<file path="config.mk">
export PLATFORM = asap7
export DESIGN_NAME = alu_op_scheduler
export DESIGN_NICKNAME = d
export VERILOG_FILES = /design/src/rtl/alu_sched_pkg.sv /design/src/rtl/alu_op_scheduler_rr_arb2.sv /design/src/rtl/alu_op_scheduler.sv
export SDC_FILE = /design/constraint.sdc
export NUM_CORES = 1
export LEC_CHECK = 0
export BUFFER_PORTS_ARGS = -buffer_cell BUFx4_ASAP7_75t_R
export CORE_UTILIZATION = 55
export CORNER = TC
export CTS_BUF_LIST = BUFx8_ASAP7_75t_R
export DETAILED_ROUTE_END_ITERATION = 6
export GPL_ROUTABILITY_DRIVEN = 0
export MAX_ROUTING_LAYER = M5
export PLACE_DENSITY = 0.93
export SLEW_MARGIN = 20
export SYNTH_ARGS = -nofsm -noshare
export SYNTH_HDL_FRONTEND = slang
export SYNTH_SLANG_ARGS = --single-unit
</file>
<file path="constraint.sdc">
# times in ps, capacitances in fF
create_clock -name clk -period 400 [get_ports clk]
set_input_delay 80 -clock clk [delete_from_list [all_inputs] [get_ports clk]]
set_output_delay 80 -clock clk [all_outputs]
set_load 3 [all_outputs]
</file>
<file path="src/rtl/alu_sched_pkg.sv">
// Shared constants and types for the ALU operation scheduler.
package alu_sched_pkg;

   localparam logic [2:0] OP_XNOR = 3'd0;
   localparam logic [2:0] OP_ADD  = 3'd1;
   localparam logic [2:0] OP_SUB  = 3'd2;
   localparam logic [2:0] OP_RRA  = 3'd3;
   localparam logic [2:0] OP_RLA  = 3'd4;
   localparam logic [2:0] OP_RRB  = 3'd5;
   localparam logic [2:0] OP_RLB  = 3'd6;
   localparam logic [2:0] OP_RSVD = 3'd7;

   localparam logic [1:0] ROT_BY1 = 2'b00;
   localparam logic [1:0] ROT_BY2 = 2'b01;
   localparam logic [1:0] ROT_BY3 = 2'b10;
   localparam logic [1:0] ROT_BY0 = 2'b11;

   typedef enum logic [1:0] {
      IDLE = 2'd0,
      EXEC = 2'd1,
      RESP = 2'd2
   } state_t;

   function automatic logic is_rsvd(input logic [2:0] op);
      return op == OP_RSVD;
   endfunction

endpackage

</file>
<file path="src/rtl/alu_op_scheduler_rr_arb2.sv">
// Two-input round-robin arbiter; the priority pointer moves only when a grant is accepted.
module rr_arb2
   import alu_sched_pkg::*;
(
   input  logic       clk,
   input  logic       rst,
   input  logic [1:0] req,
   input  logic       accept,
   output logic [1:0] gnt
);

   logic ptr_q;
   logic ptr_d;

   // ptr_q = 1 means req1 is favoured when both request
   always_comb begin
      gnt = req;
      if (req == 2'b11) begin
         gnt = ptr_q ? 2'b10 : 2'b01;
      end
   end

   assign ptr_d = accept ? gnt[0] : ptr_q;

   always_ff @(posedge clk) begin
      if (rst) begin
         ptr_q <= 1'b0;
      end else begin
         ptr_q <= ptr_d;
      end
   end

endmodule

</file>
<file path="src/rtl/alu_op_scheduler.sv">
// Arbitrates two requesters onto the shared 4-bit ALU and returns tagged, registered results.
//   state | meaning
//   IDLE  | waiting for a request; only the arbiter winner sees ready
//   EXEC  | ALU settling on the registered operands
//   RESP  | response held until rsp_ready
module alu_op_scheduler
   import alu_sched_pkg::*;
#(
   parameter int CNT_W = 8
)(
   input  logic             clk,
   input  logic             rst,
   input  logic             req0_valid,
   output logic             req0_ready,
   input  logic [2:0]       req0_op,
   input  logic [1:0]       req0_rot,
   input  logic [3:0]       req0_a,
   input  logic [3:0]       req0_b,
   input  logic             req1_valid,
   output logic             req1_ready,
   input  logic [2:0]       req1_op,
   input  logic [1:0]       req1_rot,
   input  logic [3:0]       req1_a,
   input  logic [3:0]       req1_b,
   output logic [3:0]       alu_a,
   output logic [3:0]       alu_b,
   output logic [2:0]       alu_s,
   output logic [1:0]       alu_s_rotate,
   input  logic [3:0]       alu_y,
   input  logic             alu_y2,
   input  logic             alu_cout,
   input  logic             alu_bout,
   output logic             rsp_valid,
   input  logic             rsp_ready,
   output logic             rsp_id,
   output logic [3:0]       rsp_y,
   output logic             rsp_y2,
   output logic             rsp_cout,
   output logic             rsp_bout,
   output logic             rsp_err,
   output logic             busy,
   output logic [CNT_W-1:0] done_cnt0,
   output logic [CNT_W-1:0] done_cnt1
);

   state_t     state_q, state_d;
   logic [1:0] gnt_w;
   logic       idle_w;
   logic       accept_w;
   logic       id_q;
   logic [3:0] alu_a_q, alu_b_q, rsp_y_q;
   logic [2:0] alu_s_q;
   logic [1:0] alu_rot_q;
   logic       rsp_id_q, rsp_y2_q, rsp_cout_q, rsp_bout_q, rsp_err_q;
   logic [CNT_W-1:0] cnt0_q, cnt1_q;

   rr_arb2 u_arb (
      .clk    (clk),
      .rst    (rst),
      .req    ({req1_valid, req0_valid}),
      .accept (accept_w),
      .gnt    (gnt_w)
   );

   // ready is masked during reset so nothing is accepted on the reset edge
   assign idle_w     = (state_q == IDLE) && !rst;
   assign req0_ready = idle_w && gnt_w[0];
   assign req1_ready = idle_w && gnt_w[1];
   assign accept_w   = req0_ready || req1_ready;

   always_comb begin
      state_d = state_q;
      case (state_q)
         IDLE:    if (accept_w) state_d = EXEC;
         EXEC:    state_d = RESP;
         RESP:    if (rsp_ready) state_d = IDLE;
         default: state_d = IDLE;
      endcase
   end

   always_ff @(posedge clk) begin
      if (rst) begin
         state_q    <= IDLE;
         id_q       <= 1'b0;
         alu_a_q    <= '0;
         alu_b_q    <= '0;
         alu_s_q    <= '0;
         alu_rot_q  <= '0;
         rsp_id_q   <= 1'b0;
         rsp_y_q    <= '0;
         rsp_y2_q   <= 1'b0;
         rsp_cout_q <= 1'b0;
         rsp_bout_q <= 1'b0;
         rsp_err_q  <= 1'b0;
         cnt0_q     <= '0;
         cnt1_q     <= '0;
      end else begin
         state_q <= state_d;
         if (accept_w) begin
            id_q      <= gnt_w[1];
            alu_a_q   <= gnt_w[1] ? req1_a   : req0_a;
            alu_b_q   <= gnt_w[1] ? req1_b   : req0_b;
            alu_s_q   <= gnt_w[1] ? req1_op  : req0_op;
            alu_rot_q <= gnt_w[1] ? req1_rot : req0_rot;
         end
         if (state_q == EXEC) begin
            rsp_id_q   <= id_q;
            rsp_y_q    <= alu_y;
            rsp_y2_q   <= alu_y2;
            rsp_cout_q <= alu_cout;
            rsp_bout_q <= alu_bout;
            rsp_err_q  <= is_rsvd(alu_s_q);
         end
         if (state_q == RESP && rsp_ready) begin
            if (rsp_id_q) cnt1_q <= cnt1_q + 1'b1;
            else          cnt0_q <= cnt0_q + 1'b1;
         end
      end
   end

   assign alu_a        = alu_a_q;
   assign alu_b        = alu_b_q;
   assign alu_s        = alu_s_q;
   assign alu_s_rotate = alu_rot_q;
   assign rsp_valid    = (state_q == RESP);
   assign busy         = (state_q != IDLE);
   assign rsp_id       = rsp_id_q;
   assign rsp_y        = rsp_y_q;
   assign rsp_y2       = rsp_y2_q;
   assign rsp_cout     = rsp_cout_q;
   assign rsp_bout     = rsp_bout_q;
   assign rsp_err      = rsp_err_q;
   assign done_cnt0    = cnt0_q;
   assign done_cnt1    = cnt1_q;

endmodule

</file>
==> results_tabular.tex, run 1 <==
\begin{tabular}{lr}
\hline
Metric & Value \\
\hline
\multicolumn{2}{l}{\textbf{Synthesis}} \\
Largest cells by area after synthesis & DFFHQNx1 41\%, OA211x2 9.4\%, AO21x1 8.8\% \\
Most common cell in the synthesized netlist & INVx1 \\
Fraction of registers with async set or reset after synthesis & 0\% \\
Post-synth top flop & DFFHQNx1 \\
Proportion of netlist area held by the largest area contributor & 41.2\% \\
Count of cell types in the netlist & 24 \\
Synth top cells by count & 48 x INVx1, 42 x DFFHQNx1, 30 x AO21x1 \\
Cells after synthesis & 245 \\
Syn avg cell area & 0.121 um\^{}2 \\
Syn. warnings & 1 \\
Netlist Area Pre-Place & 29.7 um\^{}2 \\
Seq/Total Area, Yosys & 41.2\% \\
Mapped Nets & 283 \\
FF+latch count, synth & 42 \\
Top cell type by total area after synthesis & DFFHQNx1 \\
\multicolumn{2}{l}{\textbf{Outcome}} \\
Result of the run & complete, no violations \\
\multicolumn{2}{l}{\textbf{Pwr}} \\
Static leakage & 38.7 nW \\
PD cells & 7580 mW/mm\^{}2 \\
Post-layout total power & 0.298 mW \\
Highest ir drop seen on vdd & 3.40 mV \\
\multicolumn{2}{l}{\textbf{Global routing}} \\
Largest net degree at the start of global routing & 37 \\
Total grt overflow & 0 \\
Vias in the first global route & 2,269 \\
Global-route wire length before repair & 997 um \\
Total GRT Usage & 11.3\% \\
\multicolumn{2}{l}{\textbf{Worst setup path}} \\
Slack of the worst reg-to-reg path & 118 ps \\
Cell-by-cell trace of the critical path & BUFx4 > INVx1 > AO21x1 > OR3x1 > INVx1 > BUFx4 \\
Crit path to & req1\_ready \\
R2R cell count & 4 \\
Slowest cell on crit path & OR3x1 \\
Critical path required time & 320 ps \\
Worst setup path category & input port to primary output \\
Maximum fanout count along the critical path & 15 \\
Worst EP arrival & 236 ps \\
Start of the worst register-to-register path & state\_q[0] \\
Worst setup EP type & primary output \\
Launch point of the worst path & req1\_valid \\
Reg-to-reg endpoint & done\_cnt1[5] \\
Worst setup SP type & input port \\
Slowest Stage Delay on Critical Path & 40 ps \\
\multicolumn{2}{l}{\textbf{Cells and area}} \\
FF+latch area & 12.2 um\^{}2 \\
Share of the core filled with cells & 77.0\% \\
Non-filler instance count after layout & 373 \\
Count of filler cells inserted in the layout & 266 \\
Area occupied by multi-input gates & 14.1 um\^{}2 \\
Syn-to-layout area delta & 32.5\% \\
Number of nets in the layout & 358 \\
Share of cells above drive strength 1 & 39.9\% \\
Diodes inserted & 0 \\
\multicolumn{2}{l}{\textbf{CTS}} \\
Number of setup buffers added after CTS & 0 \\
Number of buffers between clock root and the deepest sink & 2 \\
Clock edge transition at the registers on the reported setup and hold paths & 17 ps \\
Number of gates resized after cts & 0 \\
Num Clock Sinks & 42 \\
CTS tree & built \\
Worst skew pair latency & 48 ps \\
Root buf cell & BUFx8 \\
Number of buffers inserted during clock tree synthesis & 5 \\
H-tree depth & 2 \\
Number of buffers inserted by hold repair at cts & 0 \\
\multicolumn{2}{l}{\textbf{Detailed routing}} \\
Amount of wire on M4 after detailed routing & 39 um \\
M2 wire length & 244 um \\
Iteration-0 DRC count of the detailed router & 38 \\
DRT Pass-1 Iters & 3 \\
Via count & 2,334 \\
Routed wire length & 605 um \\
Routed length on M3 & 282 um \\
Detailed-route DRC error count & 0 \\
Vias per cell & 6.26 \\
ANT nets after route & 0 \\
Drt wl/cell & 1.62 um \\
\multicolumn{2}{l}{\textbf{Flow run}} \\
Number of max-cap violations & 0 \\
\multicolumn{2}{l}{\textbf{Timing}} \\
Final worst-path cycle share & 79.0\% \\
Worst-case setup margin in the final layout & 84.1 ps \\
Fmax achieved & 3170 MHz \\
Tightest slew margin relative to the limit & 69.1\% \\
Number of slew-limit violations in the final report & 0 \\
Transition at the pin with the smallest max-transition slack & 98.8 ps \\
Layout Skew & 2.12 ps \\
Time the worst path needs with I/O delays and setup & 316 ps \\
Setup repair after global routing missed its margin & no \\
Final number of hold-violating endpoints & 0 \\
Total negative setup slack & 0 ps \\
Final number of setup-violating endpoints & 0 \\
\multicolumn{2}{l}{\textbf{Die}} \\
Die extent in x & 9.35 um \\
Die extent in y & 9.35 um \\
DIE AREA & 87.5 um\^{}2 \\
Area of the core region & 51.2 um\^{}2 \\
Total number of placement rows & 26 \\
Initial standard-cell utilization of the core & 58.1\% \\
Top-level I/O count & 80 \\
\multicolumn{2}{l}{\textbf{Place}} \\
Post-detail-place hpwl & 467 um \\
Cell Count Post-Placement & 365 \\
Quantity of I/O buffers inserted on ports & 79 \\
Dpl ws & 84.5 ps \\
\multicolumn{2}{l}{\textbf{Hold path}} \\
Type of the most critical hold path & input port to flop \\
\hline
\end{tabular}
power breakdown:
group | leakage [nW] | total, mW | switching, mW | internal, mW
Clock | 1.37 | 0.0876 | 0.0427 | 0.0449
Combinational | 28.0 | 0.0694 | 0.0317 | 0.0377
Sequential | 9.35 | 0.141 | 0.00572 | 0.136
logic make-up after synthesis:
kind of cell | synth area share [%]
AOI/OAI and AO/OA | 24.0
xor gates and xnor gates | 1.67
buffers and inverters | 11.6
DFF | 41.2
and+or+nand+nor | 21.6
registers in the layout (all words and copies together), names as in the netlist, 2 cells and up:
signal / flops
state_q: 2
alu_b: 4
rsp_y: 4
done_cnt1: 8
alu_s: 3
done_cnt0: 8
alu_a: 4
alu_s_rotate: 2
per-layer routing:
layer / part of all wire (%) / GRT usage [%] / up-vias
M7: 0 / - / -
M1: - / - / 972
M3: 47 / 16.4 / 135
M4: 6.4 / 2.44 / 50
M5: 6.4 / 3.82 / 0
M2: 40 / 19.6 / 1177
M6: 0 / - / 0
critical path: cells and delay by family:
family / cells / cell delay, ps
compound gates: 1 / 27
simple gates: 1 / 40
buf+inv: 4 / 88
cell type report:
cell class	instances	area share, %
multi-input combinational	140	35.7
clock inverter	3	0.481
inverter	48	5.33
sequential	42	31.1
clock buffer	5	2.22
timing repair buffer	83	21.4
tap	52	3.85
placed cells by master, fill, tap and decap left out:
cell type and count:
AND2x2 4, OR2x2 2, NAND2x1 15, XNOR2x1 1
OA21x2 2, DFFHQNx1 42, OR4x1 6, AOI21x1 3
OR5x1 1, AO21x1 30, OR3x1 12, AND3x1 20
AND5x1 3, NAND2x2 1, BUFx4 79, NOR2x1 4
BUFx3 4, INVx1 48, AND4x1 2, INVx3 1
XNOR2x2 2, OAI21x1 6, INVx2 2, AO31x2 2
OA211x2 24, BUFx8 5
worst min-delay path by stage:
| stage | end | slack [ps] | cells past startpoint | from |
|---|---|---|---|---|
| 4_1_cts | rsp_err | 57 | 2 | rst |
| 3_3_place_gp | done_cnt0[5] | 60 | 1 | done_cnt0[5] |
| 3_5_place_dp | done_cnt0[5] | 61 | 1 | done_cnt0[5] |
| 6_report | state_q[1] | 57 | 2 | rst |
| 2_1_floorplan | done_cnt0[5] | 57 | 1 | done_cnt0[5] |
| 5_1_grt | state_q[1] | 57 | 2 | rst |
stage by stage:
| stage | hold WS (ps) | area (um^2) |
|---|---|---|
| floorplan | 57.4 | 29.7 |
| global placement | 60.0 | 38.3 |
| detailed placement | 60.5 | 38.3 |
| CTS | 56.5 | 39.4 |
| global route | 57.2 | 39.4 |
| finish | 57.4 | 39.4 |
Note: power is estimated with default switching activity, not from simulation.
==> run 2, diff against run 1 <==
CORE_UTILIZATION = 53   (was 55)
PLACE_DENSITY = 0.91   (was 0.93)
clock period = 300 ps   (was 400 ps; I/O delays follow)
==> run 2 against run 1 <==
Critical path depth decreased by 2. Non-clock buffer count increased by 1. Via count increased by 2.9%. Critical path type is now flop to primary output. Combinational power increased by 34%. Hold slack got worse by 21 ps. Clock skew increased by 0.32 ps. Count of clock-buffer cells in the layout increased by 1. Final cell count increased by 0.80%. Core utilization decreased by 3.8 points. Global-route usage about the same. Die area increased by 3.0%.
==> results_tabular.tex, run 2 (same netlist as run 1, synthesis figures left out) <==
\begin{tabular}{lr}
\hline
Metric & Value \\
\hline
\multicolumn{2}{l}{\textbf{Flow run}} \\
Number of max-cap violations & 0 (unchanged) \\
\multicolumn{2}{l}{\textbf{Timing}} \\
Time the worst path needs with I/O delays and setup & 291 ps \\
Final number of hold-violating endpoints & 0 (unchanged) \\
Final worst-path cycle share & 97.2\% \\
Tightest slew margin relative to the limit & 69.8\% (+0.70 points) \\
Tightest hold margin & 36.3 ps (-21.1 ps) \\
Transition at the pin with the smallest max-transition slack & 96.5 ps (-2.25 ps) \\
Number of slew-limit violations in the final report & 0 (unchanged) \\
Worst-case setup margin in the final layout & 8.50 ps (-75.6 ps) \\
Final number of setup-violating endpoints & 0 (unchanged) \\
Total negative setup slack & 0 ps (unchanged) \\
Layout Skew & 2.44 ps (+0.319 ps) \\
Fmax achieved & 3430 MHz \\
Setup repair after global routing missed its margin & no \\
\multicolumn{2}{l}{\textbf{Hold path}} \\
Endpoint with the worst hold slack & state\_q[1] \\
Hold depth & 2 (unchanged) \\
Type of the most critical hold path & input port to flop \\
Origin of the worst min-delay path & rst \\
\multicolumn{2}{l}{\textbf{Worst setup path}} \\
Reg-to-reg endpoint & done\_cnt1[6] \\
Worst EP arrival & 232 ps (-4 ps) \\
Worst setup EP type & primary output \\
Cell-by-cell trace of the critical path & NAND2x2 > OR3x1 > INVx1 > BUFx4 \\
Buffering stage count on the worst path with inverters included & 2 (-2) \\
Worst setup path category & flop to primary output \\
Worst setup SP type & flop \\
Maximum fanout count along the critical path & 9 (-6) \\
Slowest Stage Delay on Critical Path & 85 ps (+45 ps) \\
R2R cell count & 4 (unchanged) \\
Cell family with most CP delay & flip-flops \\
Start of the worst register-to-register path & rsp\_id \\
Critical path required time & 240 ps (-80 ps) \\
Slack of the worst reg-to-reg path & 51 ps (-68 ps) \\
Slowest cell on crit path & DFFHQNx1 \\
\multicolumn{2}{l}{\textbf{Detailed routing}} \\
Routed wire length & 607 um (+0.33\%) \\
Drt wl/cell & 1.61 um (-0.47\%) \\
Routed length on M3 & 283 um (+0.35\%) \\
Via count & 2,402 (+2.9\%) \\
Amount of wire on M4 after detailed routing & 46 um (+18\%) \\
M2 wire length & 225 um (-7.8\%) \\
Iteration-0 DRC count of the detailed router & 54 (+42\%) \\
DRT Pass-1 Iters & 4 (+1) \\
Detailed-route DRC error count & 0 (unchanged) \\
ANT nets after route & 0 (unchanged) \\
Vias per cell & 6.39 (+2.1\%) \\
\multicolumn{2}{l}{\textbf{Place}} \\
Post-detail-place hpwl & 465 um (-0.43\%) \\
Cell Count Post-Placement & 368 (+0.82\%) \\
Quantity of I/O buffers inserted on ports & 79 (unchanged) \\
Dpl ws & 26.8 ps (-57.7 ps) \\
\multicolumn{2}{l}{\textbf{Die}} \\
Area of the core region & 54.3 um\^{}2 (+6.2\%) \\
Total number of placement rows & 27 (+3.8\%) \\
Top-level I/O count & 80 (unchanged) \\
Die extent in x & 9.49 um (+1.5\%) \\
DIE AREA & 90.1 um\^{}2 (+3.0\%) \\
Die extent in y & 9.49 um (+1.5\%) \\
Initial standard-cell utilization of the core & 54.8\% (-3.4 points) \\
\multicolumn{2}{l}{\textbf{CTS}} \\
Clock edge transition at the registers on the reported setup and hold paths & 17 ps (about the same) \\
Worst skew pair latency & 48 ps (about the same) \\
Number of buffers between clock root and the deepest sink & 2 (unchanged) \\
CTS tree & built \\
H-tree depth & 2 (unchanged) \\
Number of gates resized after cts & 0 (unchanged) \\
Number of setup buffers added after CTS & 0 (unchanged) \\
Root buf cell & BUFx8 \\
Number of buffers inserted by hold repair at cts & 0 (unchanged) \\
Num Clock Sinks & 42 (unchanged) \\
Number of buffers inserted during clock tree synthesis & 5 (unchanged) \\
\multicolumn{2}{l}{\textbf{Pwr}} \\
Post-layout total power & 0.410 mW (+37\%) \\
PD cells & 10,300 mW/mm\^{}2 (+36\%) \\
Static leakage & 39.2 nW (+1.2\%) \\
Highest ir drop seen on vdd & 3.56 mV (+4.7\%) \\
\multicolumn{2}{l}{\textbf{Cells and area}} \\
Number of nets in the layout & 359 (+0.28\%) \\
FF+latch area & 12.2 um\^{}2 (unchanged) \\
Area occupied by multi-input gates & 14.1 um\^{}2 (unchanged) \\
Commonest cells after routing, fill and taps aside & 79 x BUFx4, 48 x INVx1, 42 x DFFHQNx1, 30 x AO21x1, 24 x OA211x2 \\
Non-filler instance count after layout & 376 (+0.80\%) \\
Share of cells above drive strength 1 & 40.1\% (+0.19 points) \\
Syn-to-layout area delta & 33.6\% \\
Diodes inserted & 0 (unchanged) \\
Count of filler cells inserted in the layout & 293 (+10\%) \\
Most common cell after layout, fill and taps aside & BUFx4 \\
\multicolumn{2}{l}{\textbf{Global routing}} \\
Vias in the first global route & 2,353 (+3.7\%) \\
Largest net degree at the start of global routing & 37 (unchanged) \\
Total GRT Usage & 11.2\% (-0.047 points) \\
Global-route wire length before repair & 1.00 mm (+0.40\%) \\
Total grt overflow & 0 (unchanged) \\
\multicolumn{2}{l}{\textbf{Outcome}} \\
Result of the run & complete, no violations \\
\hline
\end{tabular}
[run 2: changes by cell type in the layout (fill, tap and decap cells not counted), sizes merged]
cell  before  now
BUF       88   90
INV       51   50
[run 2: layout make-up]
class                      instances  area share (%)
multi-input combinational        140            35.4
sequential                        42            30.8
timing repair buffer              84            21.5
inverter                          48            5.28
tap                               54            3.96
clock buffer                       6            2.64
clock inverter                     2           0.367
[run 2: worst max path at each step]
| stage | start | endpoint | depth (start not counted) |
|---|---|---|---|
| 6_report | state_q[1] | req1_ready | 4 |
| 5_1_grt | state_q[1] | req1_ready | 4 |
| 4_1_cts | state_q[1] | req1_ready | 4 |
| 3_5_place_dp | req1_valid | req1_ready | 6 |
| 3_3_place_gp | req1_valid | req1_ready | 6 |
| 2_1_floorplan | rst | req0_ready | 4 |
[run 2: per-layer routing]
layer / share of wire [%] / track usage (%)
M2: 37 / 18.0
M3: 47 / 16.7
M4: 7.6 / 2.80
M5: 8.4 / 4.70
M6: 0 / -
M7: 0 / -
[run 2: metrics by stage]
step	utilization [%]	area, um^2
finish	73.1	39.7
floorplan	-	29.7
detailed placement	70.9	38.5
global placement	70.9	38.5
CTS	73.1	39.7
global route	73.1	39.7
[run 2: where the power goes]
part / internal, mW / switching (mW) / leakage, nW
clock: 0.0704 / 0.0576 / 1.59
sequential: 0.181 / 0.00812 / 9.35
combinational: 0.0510 / 0.0420 / 28.3
[run 2: worst reg2reg max path, delay by kind of cell, from the launching register on]
kind / cells / stage delay [ps]
AOI/OAI and AO/OA: 2 / 56
and+or+nand+nor: 2 / 115
DFF: 1 / 67
==> run 3, diff against run 2 <==
CORE_UTILIZATION = 55   (was 53)
PLACE_DENSITY = 0.93   (was 0.91)
SYNTH_HIERARCHICAL = 1   (was default)
SYNTH_MINIMUM_KEEP_SIZE = 0   (was default)
clock period = 353 ps   (was 300 ps; I/O delays follow)
==> run 3 against run 2 <==
Wire length down 6.6%. Register-to-register slack better by 17 ps. First-iteration DRC count down 19%. Non-clock buffer count unchanged. Die area down 2.8%. Clock power down 16%. Sequential power down 16%. Global-route usage down 0.18 points. Critical endpoint is now req0_ready. Highest routed layer unchanged.
==> results_tabular.tex, run 3 <==
\begin{tabular}{lr}
\hline
Metric & Value \\
\hline
\multicolumn{2}{l}{\textbf{Die}} \\
Top-level I/O count & 80 (unchanged) \\
DIE AREA & 87.6 um\^{}2 (-2.8\%) \\
Total number of placement rows & 26 (-3.7\%) \\
Area of the core region & 51.2 um\^{}2 (-5.8\%) \\
Die extent in y & 9.36 um (-1.4\%) \\
Initial standard-cell utilization of the core & 58.2\% (+3.5 points) \\
Die extent in x & 9.36 um (-1.4\%) \\
\multicolumn{2}{l}{\textbf{Place}} \\
Post-detail-place hpwl & 475 um (+2.2\%) \\
Total placed instance area & 38.8 um\^{}2 (+0.64\%) \\
Dpl ws & 34.8 ps (+8.00 ps) \\
Quantity of I/O buffers inserted on ports & 79 (unchanged) \\
\multicolumn{2}{l}{\textbf{Timing}} \\
Final worst-path cycle share & 84.0\% \\
Fmax achieved & 3370 MHz \\
Total negative setup slack & 0 ps (unchanged) \\
Tightest slew margin relative to the limit & 65.9\% (-3.9 points) \\
Number of slew-limit violations in the final report & 0 (unchanged) \\
Time the worst path needs with I/O delays and setup & 297 ps \\
Transition at the pin with the smallest max-transition slack & 109 ps (+12.5 ps) \\
Worst-case setup margin in the final layout & 56.4 ps (+47.9 ps) \\
Final number of hold-violating endpoints & 0 (unchanged) \\
Final number of setup-violating endpoints & 0 (unchanged) \\
Setup repair after global routing missed its margin & no \\
Layout Skew & 2.31 ps (-0.133 ps) \\
\multicolumn{2}{l}{\textbf{Synthesis}} \\
Seq/Total Area, Yosys & 41.1\% (-0.060 points) \\
Top cell type by total area after synthesis & DFFHQNx1 \\
Most common cell in the synthesized netlist & INVx1 \\
Syn. warnings & 33 (+32) \\
Cells after synthesis & 245 (unchanged) \\
Syn avg cell area & 0.122 um\^{}2 (+0.15\%) \\
FF+latch count, synth & 42 (unchanged) \\
Mapped Nets & 283 (unchanged) \\
Count of cell types in the netlist & 28 (+17\%) \\
Fraction of registers with async set or reset after synthesis & 0\% (unchanged) \\
Netlist Area Pre-Place & 29.8 um\^{}2 (+0.15\%) \\
Synth top cells by count & 48 x INVx1, 42 x DFFHQNx1, 27 x AO21x1 \\
Proportion of netlist area held by the largest area contributor & 41.1\% (-0.060 points) \\
Largest cells by area after synthesis & DFFHQNx1 41\%, OA211x2 9.4\%, AO21x1 7.9\% \\
Post-synth top flop & DFFHQNx1 \\
\multicolumn{2}{l}{\textbf{Worst setup path}} \\
Worst setup SP type & flop \\
Maximum fanout count along the critical path & 6 (-3) \\
Cell-by-cell trace of the critical path & NAND2x2 > NOR2x1 > NAND2x1 > INVx1 > BUFx4 \\
Worst setup path category & flop to primary output \\
Worst EP arrival & 226 ps (-6 ps) \\
Slowest Stage Delay on Critical Path & 75 ps (-10 ps) \\
Worst setup EP type & primary output \\
Critical path required time & 282 ps (+42 ps) \\
Buffering stage count on the worst path with inverters included & 2 (unchanged) \\
Cell family with most CP delay & flip-flops \\
Slowest cell on crit path & DFFHQNx1 \\
\multicolumn{2}{l}{\textbf{Detailed routing}} \\
Via count & 2,267 (-5.6\%) \\
Drt wl/cell & 1.50 um (-6.8\%) \\
Amount of wire on M4 after detailed routing & 73 um (+59\%) \\
Iteration-0 DRC count of the detailed router & 44 (-19\%) \\
Uppermost layer routed & M5 \\
Detailed-route DRC error count & 0 (unchanged) \\
DRT Pass-1 Iters & 4 (unchanged) \\
Routed wire length & 567 um (-6.6\%) \\
Routed length on M3 & 249 um (-12\%) \\
Vias per cell & 6.01 (-5.9\%) \\
ANT nets after route & 0 (unchanged) \\
M2 wire length & 218 um (-3.1\%) \\
\multicolumn{2}{l}{\textbf{CTS}} \\
Worst skew pair latency & 48 ps (about the same) \\
CTS tree & built \\
Num Clock Sinks & 42 (unchanged) \\
H-tree depth & 2 (unchanged) \\
Number of gates resized after cts & 0 (unchanged) \\
Root buf cell & BUFx8 \\
Clock edge transition at the registers on the reported setup and hold paths & 16 ps (about the same) \\
Number of buffers between clock root and the deepest sink & 2 (unchanged) \\
Number of buffers inserted during clock tree synthesis & 5 (unchanged) \\
Number of buffers inserted by hold repair at cts & 0 (unchanged) \\
Number of setup buffers added after CTS & 0 (unchanged) \\
\multicolumn{2}{l}{\textbf{Flow run}} \\
Number of max-cap violations & 0 (unchanged) \\
\multicolumn{2}{l}{\textbf{Cells and area}} \\
Most common cell after layout, fill and taps aside & BUFx4 \\
Number of nets in the layout & 362 (+0.84\%) \\
Share of the core filled with cells & 78.1\% (+5.0 points) \\
Final cell area excluding filler cells & 40.0 um\^{}2 (+0.62\%) \\
Diodes inserted & 0 (unchanged) \\
Commonest cells after routing, fill and taps aside & 79 x BUFx4, 48 x INVx1, 42 x DFFHQNx1, 27 x AO21x1, 24 x OA211x2 \\
Count of filler cells inserted in the layout & 269 (-8.2\%) \\
Share of cells above drive strength 1 & 49.2\% (+9.2 points) \\
Syn-to-layout area delta & 34.2\% \\
\multicolumn{2}{l}{\textbf{Pwr}} \\
Post-layout total power & 0.344 mW (-16\%) \\
Highest ir drop seen on vdd & 2.82 mV (-21\%) \\
PD cells & 8600 mW/mm\^{}2 (-17\%) \\
Static leakage & 41.0 nW (+4.5\%) \\
\multicolumn{2}{l}{\textbf{Global routing}} \\
Global-route wire length before repair & 967 um (-3.4\%) \\
Vias in the first global route & 2,274 (-3.4\%) \\
Total GRT Usage & 11.0\% (-0.18 points) \\
Largest net degree at the start of global routing & 22 (-41\%) \\
Total grt overflow & 0 (unchanged) \\
\multicolumn{2}{l}{\textbf{Hold path}} \\
Type of the most critical hold path & input port to flop \\
\multicolumn{2}{l}{\textbf{Outcome}} \\
Result of the run & complete, no violations \\
\hline
\end{tabular}
-- run 3: cell types whose count changed after synthesis, moves of 2 or more --
cell / before / now
NOR2x1: 4 / 6
OR3x1: 12 / 8
AND3x1: 20 / 8
AO21x1: 30 / 27
BUFx2: 10 / 8
AOI21x1: 3 / 5
INVx2: 0 / 2
OA21x2: 2 / 4
AND2x2: 4 / 18
NAND2x1: 15 / 2
OR2x2: 2 / 14
-- run 3: cells by family (layout without fill, tap and decap cells) --
| kind of cell | Yosys count | in the layout | synth area share [%] |
|---|---|---|---|
| simple gates | 70 | 70 | 21.6 |
| compound gates | 68 | 68 | 24.6 |
| buf+inv | 62 | 142 | 11.1 |
| flops | 42 | 42 | 41.1 |
| xor+xnor | 3 | 3 | 1.66 |
-- run 3: power breakdown --
part           switching, mW  internal (mW)
registers            0.00437          0.154
logic                 0.0347         0.0443
clock network         0.0469         0.0598
total                 0.0860          0.258
-- run 3: cell type report --
class	count	area [um^2]	share of cell area (%)
clock buffer	6	1.05	2.63
sequential	42	12.2	30.6
tap	52	1.52	3.79
clock inverter	2	0.146	0.365
inverter	50	2.22	5.54
timing repair buffer	84	8.56	21.4
multi-input combinational	141	14.2	35.6
-- run 3: routing by layer --
layer	up-vias	track usage [%]
M2	1124	17.1
M5	0	2.89
M3	142	15.7
M6	0	-
M7	-	-
M1	969	-
M4	32	6.00
-- run 3: final timing paths --
path,from,to,slack (ps),cells after the start
worst max register to register,u_arb/ptr_q,alu_s[1],68,6
worst min register to register,done_cnt0[2],done_cnt0[2],58,1
worst min-delay path,rst,rsp_err,49,2
worst max-delay path,state_q[1],req0_ready,56,5
-- run 3: through the flow --
stage / instances / hold WS (ps)
after floorplan: 245 / 54.6
after global placement: 369 / 56.7
after detailed placement: 369 / 58.1
after CTS: 377 / 48.6
after global routing: 377 / 48.5
final: 377 / 48.7
